$ cat src/rtl/exec_issue_ctrl.sv
// exec_issue_ctrl: FIFO-buffered in-order issue to exec_int with RAW stall, registered writeback and exception halt
module exec_issue_ctrl #(
    parameter int DEPTH = 4,
    parameter int XLEN  = 32,
    parameter int ALEN  = 32
) (
    input  logic            clk,
    input  logic            rst,
    input  logic            decode_valid,
    output logic            decode_ready,
    input  logic [ALEN-1:0] decode_instruction_addr,
    input  logic [4:0]      decode_opcode,
    input  logic [4:0]      decode_rd,
    input  logic [2:0]      decode_funct3,
    input  logic [4:0]      decode_rs1,
    input  logic [4:0]      decode_rs2,
    input  logic [6:0]      decode_funct7,
    input  logic [19:0]     decode_u_imm,
    output logic            issue_valid,
    output logic [ALEN-1:0] issue_addr,
    output logic [4:0]      issue_opcode,
    output logic [4:0]      issue_rd,
    output logic [2:0]      issue_funct3,
    output logic [4:0]      issue_rs1,
    output logic [4:0]      issue_rs2,
    output logic [6:0]      issue_funct7,
    output logic [19:0]     issue_u_imm,
    input  logic            exec_int_output_valid,
    input  logic            exec_int_exception,
    input  logic [XLEN-1:0] exec_int_result,
    output logic            wb_valid,
    output logic [4:0]      wb_rd,
    output logic [XLEN-1:0] wb_data,
    output logic            exc_valid,
    output logic [ALEN-1:0] exc_addr,
    input  logic            flush,
    input  logic            resume,
    output logic            busy
);
    localparam int AW = $clog2(DEPTH);
    localparam logic [AW:0] FULL = (AW+1)'(DEPTH);
    localparam logic [0:0] RUN = 1'b0, HALT = 1'b1;
    typedef struct packed {
        logic [ALEN-1:0] addr;
        logic [4:0]      opcode;
        logic [4:0]      rd;
        logic [2:0]      funct3;
        logic [4:0]      rs1;
        logic [4:0]      rs2;
        logic [6:0]      funct7;
        logic [19:0]     u_imm;
    } entry_t;
    entry_t          mem [DEPTH];
    entry_t          head;
    logic [AW-1:0]   wr_ptr, rd_ptr;
    logic [AW:0]     count;
    logic [0:0]      state;
    logic            s1_valid, s2_valid;
    logic [4:0]      s1_rd, s2_rd;
    logic [ALEN-1:0] s1_addr;
    logic            empty, push, hazard, exc_now, wb_now;
    assign head         = mem[rd_ptr];
    assign empty        = count == '0;
    assign exc_now      = exec_int_output_valid && exec_int_exception && s1_valid;
    assign wb_now       = exec_int_output_valid && !exec_int_exception && s1_valid && !flush;
    // x0 never creates a dependency, whether as source or as destination
    assign hazard       = (head.rs1 != 5'd0 && ((s1_valid && s1_rd == head.rs1) || (s2_valid && s2_rd == head.rs1)))
                       || (head.rs2 != 5'd0 && ((s1_valid && s1_rd == head.rs2) || (s2_valid && s2_rd == head.rs2)));
    assign decode_ready = rst && state == RUN && count != FULL && !flush;
    assign issue_valid  = rst && state == RUN && !empty && !hazard && !flush && !exc_now;
    assign push         = decode_valid && decode_ready;
    assign busy         = !empty || s1_valid || s2_valid;
    assign issue_addr   = head.addr;
    assign issue_opcode = head.opcode;
    assign issue_rd     = head.rd;
    assign issue_funct3 = head.funct3;
    assign issue_rs1    = head.rs1;
    assign issue_rs2    = head.rs2;
    assign issue_funct7 = head.funct7;
    assign issue_u_imm  = head.u_imm;
    always_ff @(posedge clk) begin
        if (push) mem[wr_ptr] <= {decode_instruction_addr, decode_opcode, decode_rd, decode_funct3,
                                  decode_rs1, decode_rs2, decode_funct7, decode_u_imm};
    end
    always_ff @(posedge clk) begin
        if (!rst) begin
            wr_ptr    <= '0;
            rd_ptr    <= '0;
            count     <= '0;
            state     <= RUN;
            s1_valid  <= 1'b0;
            s1_rd     <= '0;
            s1_addr   <= '0;
            s2_valid  <= 1'b0;
            s2_rd     <= '0;
            wb_valid  <= 1'b0;
            wb_rd     <= '0;
            wb_data   <= '0;
            exc_valid <= 1'b0;
            exc_addr  <= '0;
        end else begin
            s2_valid  <= s1_valid && !flush;
            s2_rd     <= s1_rd;
            s1_valid  <= issue_valid;
            s1_rd     <= head.rd;
            s1_addr   <= head.addr;
            wb_valid  <= wb_now;
            exc_valid <= exc_now && !flush;
            state     <= flush ? RUN : exc_now ? HALT : resume ? RUN : state;
            if (wb_now) begin
                wb_rd   <= s1_rd;
                wb_data <= exec_int_result;
            end
            if (exc_now && !flush) exc_addr <= s1_addr;
            if (flush || exc_now) begin
                wr_ptr <= '0;
                rd_ptr <= '0;
                count  <= '0;
            end else begin
                wr_ptr <= wr_ptr + AW'(push);
                rd_ptr <= rd_ptr + AW'(issue_valid);
                count  <= count + {{AW{1'b0}}, push} - {{AW{1'b0}}, issue_valid};
            end
        end
    end
endmodule
$ cat config.mk
export PLATFORM = asap7
export DESIGN_NAME = exec_issue_ctrl
export DESIGN_NICKNAME = d
export VERILOG_FILES = /design/src/rtl/exec_issue_ctrl.sv
export SDC_FILE = /design/constraint.sdc
export NUM_CORES = 1
export LEC_CHECK = 0
export ABC_AREA = 1
export ABC_CLOCK_PERIOD_IN_PS = 850
export BUFFER_PORTS_ARGS = -buffer_cell BUFx2_ASAP7_75t_R
export CAP_MARGIN = 5
export CORE_MARGIN = 1
export CORE_UTILIZATION = 65
export CORNER = TC
export CTS_BUF_LIST = BUFx8_ASAP7_75t_R
export CTS_CLUSTER_SIZE = 30
export DETAILED_ROUTE_END_ITERATION = 8
export PLACE_DENSITY = 0.89
export SLEW_MARGIN = 10
export SYNTH_ARGS = -nofsm -noshare
export SYNTH_HDL_FRONTEND = slang
export SYNTH_SLANG_ARGS = --single-unit
$ cat constraint.sdc
# times in ps, capacitances in fF
create_clock -name clk -period 850 [get_ports clk]
set_clock_uncertainty 15 [all_clocks]
set_input_delay 85 -clock clk [delete_from_list [all_inputs] [get_ports clk]]
set_output_delay 85 -clock clk [all_outputs]
set_load 10 [all_outputs]
$ cat asap7_excerpts/config.mk
# Excerpt of asap7/config.mk
# A value set with ?= is a default, which the design's own settings replace.
export DONT_USE_CELLS          = *x1p*_ASAP7* *xp*_ASAP7*
export DONT_USE_CELLS          += SDF* ICG*
export IO_PLACER_H             ?= M4
export IO_PLACER_V             ?= M5
export PLACE_DENSITY ?= 0.60
export MIN_ROUTING_LAYER       ?= M2
export MIN_CLK_ROUTING_LAYER   ?= M4
export MAX_ROUTING_LAYER       ?= M7
$ cat asap7_excerpts/tech.lef
# Excerpt of asap7/lef/asap7_tech_1x_201209.lef
LAYER M2
  TYPE ROUTING ;
  DIRECTION HORIZONTAL ;
  WIDTH 0.018 ;
  PITCH 0.045 0.036 ;
END M2
LAYER M3
  TYPE ROUTING ;
  DIRECTION VERTICAL ;
  PITCH 0.036 ;
  WIDTH 0.018 ;
END M3
LAYER M4
  TYPE ROUTING ;
  DIRECTION HORIZONTAL ;
  PITCH 0.048 ;
  WIDTH 0.024 ;
END M4
LAYER M5
  TYPE ROUTING ;
  DIRECTION VERTICAL ;
  PITCH 0.048 ;
  WIDTH 0.024 ;
END M5
LAYER M6
  TYPE ROUTING ;
  DIRECTION HORIZONTAL ;
  PITCH 0.064 ;
  WIDTH 0.032 ;
END M6
LAYER M7
  TYPE ROUTING ;
  DIRECTION VERTICAL ;
  PITCH 0.064 ;
  WIDTH 0.032 ;
  TYPE ROUTING ;
  DIRECTION VERTICAL ;
END M7
# Excerpt of asap7/lef/asap7sc7p5t_28_R_1x_220121a.lef
SITE asap7sc7p5t
  CLASS CORE ;
  SIZE 0.054 BY 0.270 ;
END asap7sc7p5t
$ cat asap7_excerpts/setRC.tcl
# Excerpt of asap7/setRC.tcl
# kohm/um and fF/um, for estimates until the routed wires are extracted.
set_layer_rc -layer M2 -resistance 4.62311E-02 -capacitance 1.84542E-01
set_layer_rc -layer M3 -resistance 3.63251E-02 -capacitance 1.53955E-01
set_layer_rc -layer M4 -resistance 2.03083E-02 -capacitance 1.89434E-01
set_layer_rc -layer M5 -resistance 1.93005E-02 -capacitance 1.71593E-01
set_layer_rc -layer M6 -resistance 1.18619E-02 -capacitance 1.76146E-01
set_layer_rc -layer M7 -resistance 1.25311E-02 -capacitance 1.47030E-01
set_wire_rc -signal -resistance 3.23151E-02 -capacitance 1.73323E-01
set_wire_rc -clock -resistance 5.13971E-02 -capacitance 1.44549E-01
$ cat asap7_excerpts/cells.lib
/* Parts of the Liberty data used for synthesis and timing (excerpt, values as in the source). It
   holds, for a selection of cell families, the type with the most instances after synthesis. Some
   cells of the worst setup path after layout are included. Delay tables are given for some arcs of
   that path. Further tables are examples, with their first few index points only. Units and nominal
   conditions, the same in each file, are given once. Other cells, attributes and tables are
   omitted. */
/* asap7/lib/NLDM/asap7sc7p5t_AO_RVT_TT_nldm_211120.lib.gz */
library (asap7sc7p5t_AO_RVT_TT_nldm_211120) {
  delay_model : table_lookup;
  capacitive_load_unit (1,ff);
  leakage_power_unit : "1pW";
  time_unit : "1ps";
  voltage_unit : "1V";
  nom_temperature : 25;
  nom_voltage : 0.7;
  operating_conditions (PVT_0P7V_25C) {
    process : 1;
    temperature : 25;
    voltage : 0.7;
  }
  cell (AO21x1_ASAP7_75t_R) {
    area : 0.08748;
    leakage_power () {
      value : 121.333;
    }
    pin (Y) {
      direction : output;
      function : "(A1 * A2) + (B)";
      max_capacitance : 46.08;
    }
    pin (A1) {
      direction : input;
      capacitance : 0.556025;
    }
    pin (A2) {
      direction : input;
      capacitance : 0.57002;
    }
    pin (B) {
      direction : input;
      capacitance : 0.570737;
    }
  }
}
/* asap7/lib/NLDM/asap7sc7p5t_INVBUF_RVT_TT_nldm_220122.lib.gz */
library (asap7sc7p5t_INVBUF_RVT_TT_nldm_211120) {
  lu_table_template (delay_template_7x7_x1) {
    variable_1 : input_net_transition;
    variable_2 : total_output_net_capacitance;
  }
  cell (BUFx2_ASAP7_75t_R) {
    area : 0.0729;
    leakage_power () {
      value : 136.426;
    }
    pin (Y) {
      direction : output;
      function : "A";
      max_capacitance : 92.16;
      timing () {
        related_pin : "A";
        timing_sense : positive_unate;
        timing_type : combinational;
        cell_fall (delay_template_7x7_x1) {
          index_1 ("5, 10, 20, 40, 80, 160, 320");
          index_2 ("1.44, 2.88, 5.76, 11.52, 23.04, 46.08, 92.16");
          values ( \
            "18.469, 21.5177, 26.7805, 36.4587, 55.2937, 92.8053, 167.651", \
            "20.1543, 23.2247, 28.4881, 38.1668, 57.0363, 94.5265, 169.396", \
            "23.8343, 26.8191, 32.0155, 41.7962, 60.6564, 98.2173, 173.081", \
            "30.2713, 33.4216, 38.7057, 48.4234, 67.1997, 104.667, 179.54", \
            "39.1506, 42.5447, 48.1008, 57.9234, 76.8625, 114.324, 189.127", \
            "51.4428, 55.2048, 61.1634, 71.2342, 90.1515, 127.804, 202.553", \
            "67.8243, 72.1925, 78.8022, 89.4095, 108.375, 145.638, 220.33" \
          );
        }
      }
    }
    pin (A) {
      direction : input;
      capacitance : 0.534279;
    }
  }
}
/* asap7/lib/NLDM/asap7sc7p5t_OA_RVT_TT_nldm_211120.lib.gz */
library (asap7sc7p5t_OA_RVT_TT_nldm_211120) {
  lu_table_template (delay_template_7x7_x1) {
    variable_1 : input_net_transition;
    variable_2 : total_output_net_capacitance;
  }
  cell (OAI21x1_ASAP7_75t_R) {
    area : 0.11664;
    pin (Y) {
      direction : output;
      function : "(!A1 * !A2) + (!B)";
      max_capacitance : 46.08;
      timing () {
        related_pin : "A2";
        timing_sense : negative_unate;
        timing_type : combinational;
        cell_rise (delay_template_7x7_x1) {
          index_1 ("5, 10, 20, 40, 80, 160, 320");
          index_2 ("0.72, 1.44, 2.88, 5.76, 11.52, 23.04, 46.08");
          values ( \
            "10.3322, 13.1683, 18.7966, 29.9517, 52.2451, 96.7766, 185.788", \
            "11.6909, 14.5349, 20.1832, 31.3675, 53.6559, 98.1501, 187.188", \
            "14.1583, 17.2087, 22.8561, 34.0502, 56.3046, 100.952, 189.98", \
            "17.7709, 21.4119, 27.9083, 39.3948, 61.8334, 106.403, 195.057", \
            "22.9054, 27.3503, 35.5232, 49.1045, 72.5953, 117.166, 206.036", \
            "29.9966, 36.0839, 46.4939, 63.1631, 91.4179, 138.746, 228.205", \
            "40.5997, 48.6266, 61.9226, 83.4973, 119.041, 175.968, 270.975" \
          );
        }
      }
    }
    pin (A1) {
      direction : input;
      capacitance : 1.1124;
    }
    pin (A2) {
      direction : input;
      capacitance : 0.952497;
    }
    pin (B) {
      direction : input;
      capacitance : 1.25069;
    }
  }
}
/* asap7/lib/NLDM/asap7sc7p5t_SEQ_RVT_TT_nldm_220123.lib */
library (asap7sc7p5t_SEQ_RVT_TT_nldm_220123) {
  power_lut_template (passive_power_template_7x1) {
    variable_1 : input_transition_time;
  }
  cell (DFFHQNx1_ASAP7_75t_R) {
    area : 0.2916;
    leakage_power () {
      value : 229.737;
    }
    pin (QN) {
      direction : output;
      function : "IQN";
      max_capacitance : 46.08;
    }
    pin (CLK) {
      direction : input;
      capacitance : 0.474736;
      internal_power () {
        when : "(!D * !QN)";
        fall_power (passive_power_template_7x1) {
          index_1 ("5, 10, 20");
          values ( \
            "0.573837, 0.570405, 0.564506" \
          );
        }
      }
    }
    pin (D) {
      direction : input;
      capacitance : 0.558822;
    }
    ff (IQN,IQNN) {
      clocked_on : "CLK";
      next_state : "!D";
    }
  }
}
/* asap7/lib/NLDM/asap7sc7p5t_SIMPLE_RVT_TT_nldm_211120.lib.gz */
library (asap7sc7p5t_SIMPLE_RVT_TT_nldm_211120) {
  lu_table_template (delay_template_7x7_x1) {
    variable_1 : input_net_transition;
    variable_2 : total_output_net_capacitance;
  }
  cell (NAND2x1_ASAP7_75t_R) {
    area : 0.08748;
    pin (Y) {
      direction : output;
      function : "(!A) + (!B)";
      max_capacitance : 46.08;
      timing () {
        related_pin : "A";
        timing_sense : negative_unate;
        timing_type : combinational;
        cell_rise (delay_template_7x7_x1) {
          index_1 ("5, 10, 20, 40, 80, 160, 320");
          index_2 ("0.72, 1.44, 2.88, 5.76, 11.52, 23.04, 46.08");
          values ( \
            "10.3771, 13.3413, 19.1228, 30.5845, 53.379, 98.8811, 189.833", \
            "12.0925, 15.154, 20.9162, 32.3863, 55.2153, 100.62, 191.583", \
            "15.7507, 18.7545, 24.5881, 36.0576, 58.8838, 104.254, 195.214", \
            "21.3315, 25.3203, 32.1452, 43.7216, 66.2966, 111.945, 202.613", \
            "29.1912, 34.8475, 43.9521, 58.3469, 81.6269, 126.7, 217.199", \
            "40.4332, 48.1528, 60.5689, 80.4883, 110.823, 157.212, 247.532", \
            "57.4361, 67.6185, 84.5849, 111.54, 153.242, 214.379, 309.309" \
          );
        }
      }
    }
    pin (A) {
      direction : input;
      capacitance : 0.990183;
    }
    pin (B) {
      direction : input;
      capacitance : 0.990331;
    }
  }
  cell (NOR2x1_ASAP7_75t_R) {
    area : 0.08748;
    leakage_power () {
      value : 82.0628;
    }
    pin (Y) {
      direction : output;
      function : "(!A * !B)";
      max_capacitance : 46.08;
    }
    pin (A) {
      direction : input;
      capacitance : 1.00136;
    }
    pin (B) {
      direction : input;
      capacitance : 1.01718;
    }
  }
}
### Word level (Yosys, flattened, before mapping)

Memory sizes are Yosys's and may differ from the RTL's. A register that Yosys moved wholly into a read port is not among the register bits.
Index checks and enable logic that the tools add are counted.
W data, S select, Z words.

| word-level totals | value |
|---|---|
| flip-flop bits (word level) | 123 |
| RAM bits | 328 |
| output and inout bits | 156 |
| logic and storage cells | 69 |
| memories kept | 1 |

| operators by class | value |
|---|---|
| $add $sub $neg | 4 |
| equality and inequality tests | 5 |
| muxes and demuxes | 5 |
| bitwise operators | 2 |
| reductions and logical operators | 38 |

Memory list:

| name | depth | bits a word | rd ports | clocked after memory_dff | write ports | RTL line | text |
|---|---|---|---|---|---|---|---|
| mem | 4 | 82 | 1 | 1 | 1 | 53 | `entry_t mem [DEPTH];` |

Operators by type and width:

| cell | number |
|---|---|
| $logic_and A1 B1 Y1 | 21 |
| $eq A5 B5 Y1 | 4 |
| $reduce_bool A5 Y1 | 2 |
| $logic_or A1 B1 Y1 | 6 |
| $logic_not A1 Y1 | 5 |
| $add A2 B1 Y2 | 2 |
| $mux W1 | 4 |
| $reduce_or A2 Y1 | 2 |
| $add A3 B1 Y3 | 1 |
| $logic_not A3 Y1 | 1 |
| $ne A3 B3 Y1 const B | 1 |
| $sub A3 B1 Y3 | 1 |
| $mux W2 | 1 |
| $not A1 Y1 | 2 |
| $reduce_bool A2 Y1 | 1 |

### Longest topological paths before layout

| logic depth | value |
|---|---|
| word-level depth | 11 |
| mapped depth | 16 |

### Worst setup path before layout

Ideal clock, no wire load.

| path | value |
|---|---|
| kind | register -> register |
| start point | register, netlist name rd_ptr[0] |
| end point | register count[1] |
| library setup time | 21.2 ps |
| arrival | 416.8 ps |
| slack | 397.0 ps |
| stages on the path, launching flop included | 14 |
| buffers on the path | 1 |
| clock period less this slack | 453.0 ps |
| cells stage by stage | DFFHQNx1 BUFx12f NAND2x1 INVx1 NOR2x1 NOR2x1 INVx1 AND5x1 INVx1 AOI21x1 AOI21x1 OA21x2 FAx1 NOR2x1 |

RTL lines:

| element | RTL line | text |
|---|---|---|
| end signal: assignment | 122 | `count <= count + {{AW{1'b0}}, push} - {{AW{1'b0}}, issue_valid};` |
| end: declaration | 56 | `logic [AW:0] count;` |

### Cells and area after synthesis, for the excerpt's cell types

Instances and area:

| cell type | number | total area (µm²) |
|---|---|---|
| AO21x1 | 653 | 57.124 |
| DFFHQNx1 | 451 | 131.512 |
| NOR2x1 | 386 | 33.767 |
| BUFx2 | 147 | 10.716 |
| NAND2x1 | 110 | 9.623 |
| OAI21x1 | 57 | 6.648 |
| types not in the excerpt (24) | 398 | 35.123 |
| all cells | 2202 | 284.514 |

### Slew, load and delay along the final worst setup path

Extracted parasitics: loads include the wires, and delays are computed at the effective capacitance, not at the whole load.

| start of the path | value |
|---|---|
| kind | register -> output |
| clock arrival at the launching flip-flop | 86.8 ps |

Arc by arc:

| cell type | timing arc | edges | wire delay to the input (ps) | slew at the input (ps) | load capacitance (fF) | arc delay (ps) |
|---|---|---|---|---|---|---|
| DFFHQNx3 | CLK -> QN | rise -> fall | 0.0 | 15.8 | 50.47 | 139.6 |
| INVx4 | A -> Y | fall -> rise | 8.2 | 151.3 | 61.83 | 112.4 |
| OAI21x1 | B -> Y | rise -> fall | 16.2 | 180.5 | 1.08 | 31.0 |
| NOR2x1 | B -> Y | fall -> rise | 0.1 | 37.2 | 4.91 | 35.0 |
| OAI21x1 | A2 -> Y | rise -> fall | 0.2 | 51.3 | 1.24 | 17.4 |
| NAND2x1 | A -> Y | fall -> rise | 0.1 | 19.1 | 1.15 | 17.2 |
| NAND2x1 | B -> Y | rise -> fall | 0.1 | 18.4 | 1.52 | 12.9 |
| NOR3x1 | B -> Y | fall -> rise | 0.2 | 15.2 | 2.19 | 20.0 |
| NOR2x1 | A -> Y | rise -> fall | 0.1 | 27.2 | 1.01 | 16.5 |
| OAI21x1 | A2 -> Y | fall -> rise | 0.0 | 16.1 | 6.28 | 34.5 |
| NOR2x2 | B -> Y | rise -> fall | 1.2 | 63.6 | 2.62 | 22.5 |
| BUFx2 | A -> Y | fall -> fall | 0.2 | 23.8 | 10.49 | 40.2 |

| at the end point | value |
|---|---|
| arrival | 614.4 ps |
| required time | 750.0 ps |
| slack | 135.6 ps |

==> results.py <==
metrics = {
    "yosys": {
        "synth_top_area_share_pct": 46.2,
        "syn_nets": 2324,
        "yosysWarnings": 1,
        "ys_types": 30,
        "syn-cell-area_um2": 285,
        "syn_avg_cell_area_um2": 0.129,
        "postSynthCellCount": 2202,
        "ys_ff_latch": 451,
        "netlist_top_cells_area": "DFFHQNx1 (46%), AO21x1 (20%), NOR2x1 (12%), BUFx2 (3.8%), NAND2x1 (3.4%)",
        "yosysTopAreaCell": "DFFHQNx1",
        "synth-seq-area-share_pct": 46.2,
    },
    "worst_setup_path": {
        "critPathCaptureType": "primary output",
        "reg2reg_to": "count[1]$_SDFF_PP0_",
        "reg2reg_slack_ps": 228,
        "worst_ep_arrival_time_ps": 614,
        "cp_max_fo": 56,
        "crit_type": "reg2out",
        "cp-start-kind": "flop",
        "worstRegToRegCells": 13,
        "rr_startpoint": "rd_ptr[1]$_SDFF_PP0_",
        "cp_data_required_time_ps": 750,
    },
    "global_routing": {
        "grt_pass1_wl_um": 9130,
        "grt_pass1_vias": 17700,
        "overflow": 0,
        "grt_start_max_net_pins": 161,
        "grtUsageTotal_pct": 13.0,
    },
    "timing": {
        "period_needed_ps": 714,
        "max_slew_margin_pct": 14.2,
        "setup_viol_count_final": 0,
        "tightest_slew_ps": 275,
        "timing.fmax_mhz": 1400,
        "rsz0062_at_grt": "no",
        "finalHoldViolCount": 0,
        "timing.setup.tns_ps": 0,
        "slew_viol_final": 0,
        "min_period_over_period_pct": 84.1,
        "fin_hold_ws_ps": 6.30,
    },
    "floorplanning": {
        "core_area_um2": 433,
        "fp.dieH_um": 22.9,
        "pin_count": 277,
        "dieArea_um2": 525,
        "die_w_um": 22.9,
        "rows": 77,
        "initial_utilization_pct": 65.7,
    },
    "clock_network": {
        "clk_latency_ps": 87,
        "numCtsBuffers": 52,
        "cts_max_path_buffers": 3,
        "post_cts_resized": 0,
        "cts_tree": "built",
        "root_buffer": "BUFx8",
        "clk_pin_slew_worst_paths_ps": 16,
        "clock-sinks": 451,
        "h-tree-depth": 2,
    },
    "placed_design": {
        "place_congestion": 0.585,
        "hpwl_um": 3710,
        "port_buffers": 276,
    },
    "cells_and_area": {
        "nNetsFinal": 2525,
        "diodes": 0,
        "syn_to_final_growth_pct": 10.9,
        "drive_gt1_share_pct": 22.3,
    },
    "hold_path": {
        "min_to": "wb_data[2]$_SDFFE_PN0P_",
        "holdPathStages": 2,
        "worstHoldStart": "exec_int_result[2]",
        "hp-class": "in2reg",
    },
    "run": {
        "maxCapViolCount": 0,
    },
    "routing": {
        "avgRoutedWirePerCell_um": 2.23,
        "viasPerCell": 7.37,
        "vias": 19100,
        "drc": 0,
        "dr.pass1.iters": 4,
        "drt_iter0_markers": 543,
        "wl_um": 5780,
        "ant_nets": 0,
    },
    "pwr": {
        "power_density_nw_per_um2": 5120,
        "peakVddDrop_uv": 2210,
        "p_leak_nw": 292,
    },
    "outcome": {
        "status": "finished, final reports clean",
    },
}
## cell usage in the layout, fill, tap and decap left out
cell type,count
AOI22x1,1
NAND3x2,1
NAND2x2,4
AND2x2,47
INVx4,4
BUFx6f,4
NAND3x1,3
OR2x2,12
NAND2x1,110
DFFHQNx1,449
XOR2x2,1
AND3x1,9
OA21x2,77
OR3x1,3
AND5x1,1
INVx2,5
INVx1,151
BUFx10,3
BUFx24,6
BUFx3,9
AOI21x1,63
FAx1,1
AO21x1,653
OAI21x1,57
NOR2x1,386
OAI22x1,4
BUFx8,76
BUFx2,284
NOR3x1,6
NOR2x2,10
DFFHQNx3,2
## flip-flops by register name (all words and copies together), names as in the netlist
name and count:
count 3, exc_addr 32, exc_valid 1, mem 328
rd_ptr 2, s1_addr 32, s1_rd 5, s1_valid 1
s2_rd 5, s2_valid 1, state 1, wb_data 32
wb_rd 5, wb_valid 1, wr_ptr 2
## critical path, stage by stage (launching register included)
cell and delay, ps:
DFFHQNx3 140, INVx4 112, OAI21x1 31, NOR2x1 35, OAI21x1 17, NAND2x1 17
NAND2x1 13, NOR3x1 20, NOR2x1 17, OAI21x1 35, NOR2x2 23, BUFx2 40
## cells by family (layout without fill, tap and decap cells)
| kind of cell | after synthesis | after routing | synth area share (%) |
|---|---|---|---|
| adders and majority gates | 1 | 1 | 0.0717 |
| buffers and inverters | 302 | 542 | 6.83 |
| and+or+nand+nor | 592 | 592 | 18.8 |
| AOI/OAI and AO/OA | 855 | 855 | 28.0 |
| xor gates and xnor gates | 1 | 1 | 0.0564 |
| DFF | 451 | 451 | 46.2 |
## report_power, final
group,internal [W],total (W),switching (W)
Clock,0.000304,0.000523,0.000219
Sequential,0.000719,0.000760,0.0000404
Combinational,0.000137,0.000333,0.000196
## through the flow
step	setup WS [ps]	cell area [µm²]	std cells	power, W	util [%]
6_report	136	315	2596	0.00162	72.8
5_1_grt	117	315	2596	0.00165	72.8
4_1_cts	143	312	2580	0.00162	72.0
3_5_place_dp	236	298	2487	0.00111	68.7
3_3_place_gp	246	298	2487	0.00111	68.7
2_1_floorplan	397	285	2202	0.00105	-
## final cells by class
| class | instances | area, µm² |
|---|---|---|
| Multi-Input combinational cell | 1449 | 134 |
| Sequential cell | 451 | 132 |
| Fill cell | 2119 | 118 |
| Timing Repair Buffer | 306 | 25.3 |
| Clock buffer | 76 | 13.3 |
| Inverter | 143 | 6.40 |
| Tap cell | 154 | 4.49 |
| Clock inverter | 17 | 0.846 |
## synth_stat cells, drive strengths merged
cell type and number:
AO21 653, DFFHQN 451, NOR2 396, BUF 159
INV 143, NAND2 114, OA21 77, AOI21 63
OAI21 57, AND2 47, OR2 12, AND3 9
NOR3 6, NAND3 4, OAI22 4, OR3 3
AND5 1, AOI22 1, FA 1, XOR2 1
## how the worst max path moves through the flow
stage                     depth (start not counted)                 start                   to
final                                            11  rd_ptr[1]$_SDFF_PP0_          issue_valid
after floorplan                                  13  rd_ptr[0]$_SDFF_PP0_  count[1]$_SDFF_PP0_
after CTS                                        11  rd_ptr[1]$_SDFF_PP0_          issue_valid
after global routing                             11  rd_ptr[1]$_SDFF_PP0_          issue_valid
after detailed placement                         13  rd_ptr[1]$_SDFF_PP0_  count[1]$_SDFF_PP0_
after global placement                           13  rd_ptr[1]$_SDFF_PP0_  count[1]$_SDFF_PP0_
## layer usage
layer | up-vias | track usage, % | routed length [µm]
M7 | - | 0 | 0
M6 | 0 | 0 | 0
M5 | 0 | 3.57 | 217
M4 | 209 | 4.49 | 728
M3 | 1191 | 24.5 | 2650
M2 | 10100 | 31.5 | 2190
M1 | 7625 | - | -
## timing repair
| item | 4_1_cts | 5_1_grt |
|---|---|---|
| hold buffers | 0 | 8 |
| setup buffers | 0 | 0 |
| hold endpoints to repair | 0 | 8 |
(Power assumes the default switching activity.)
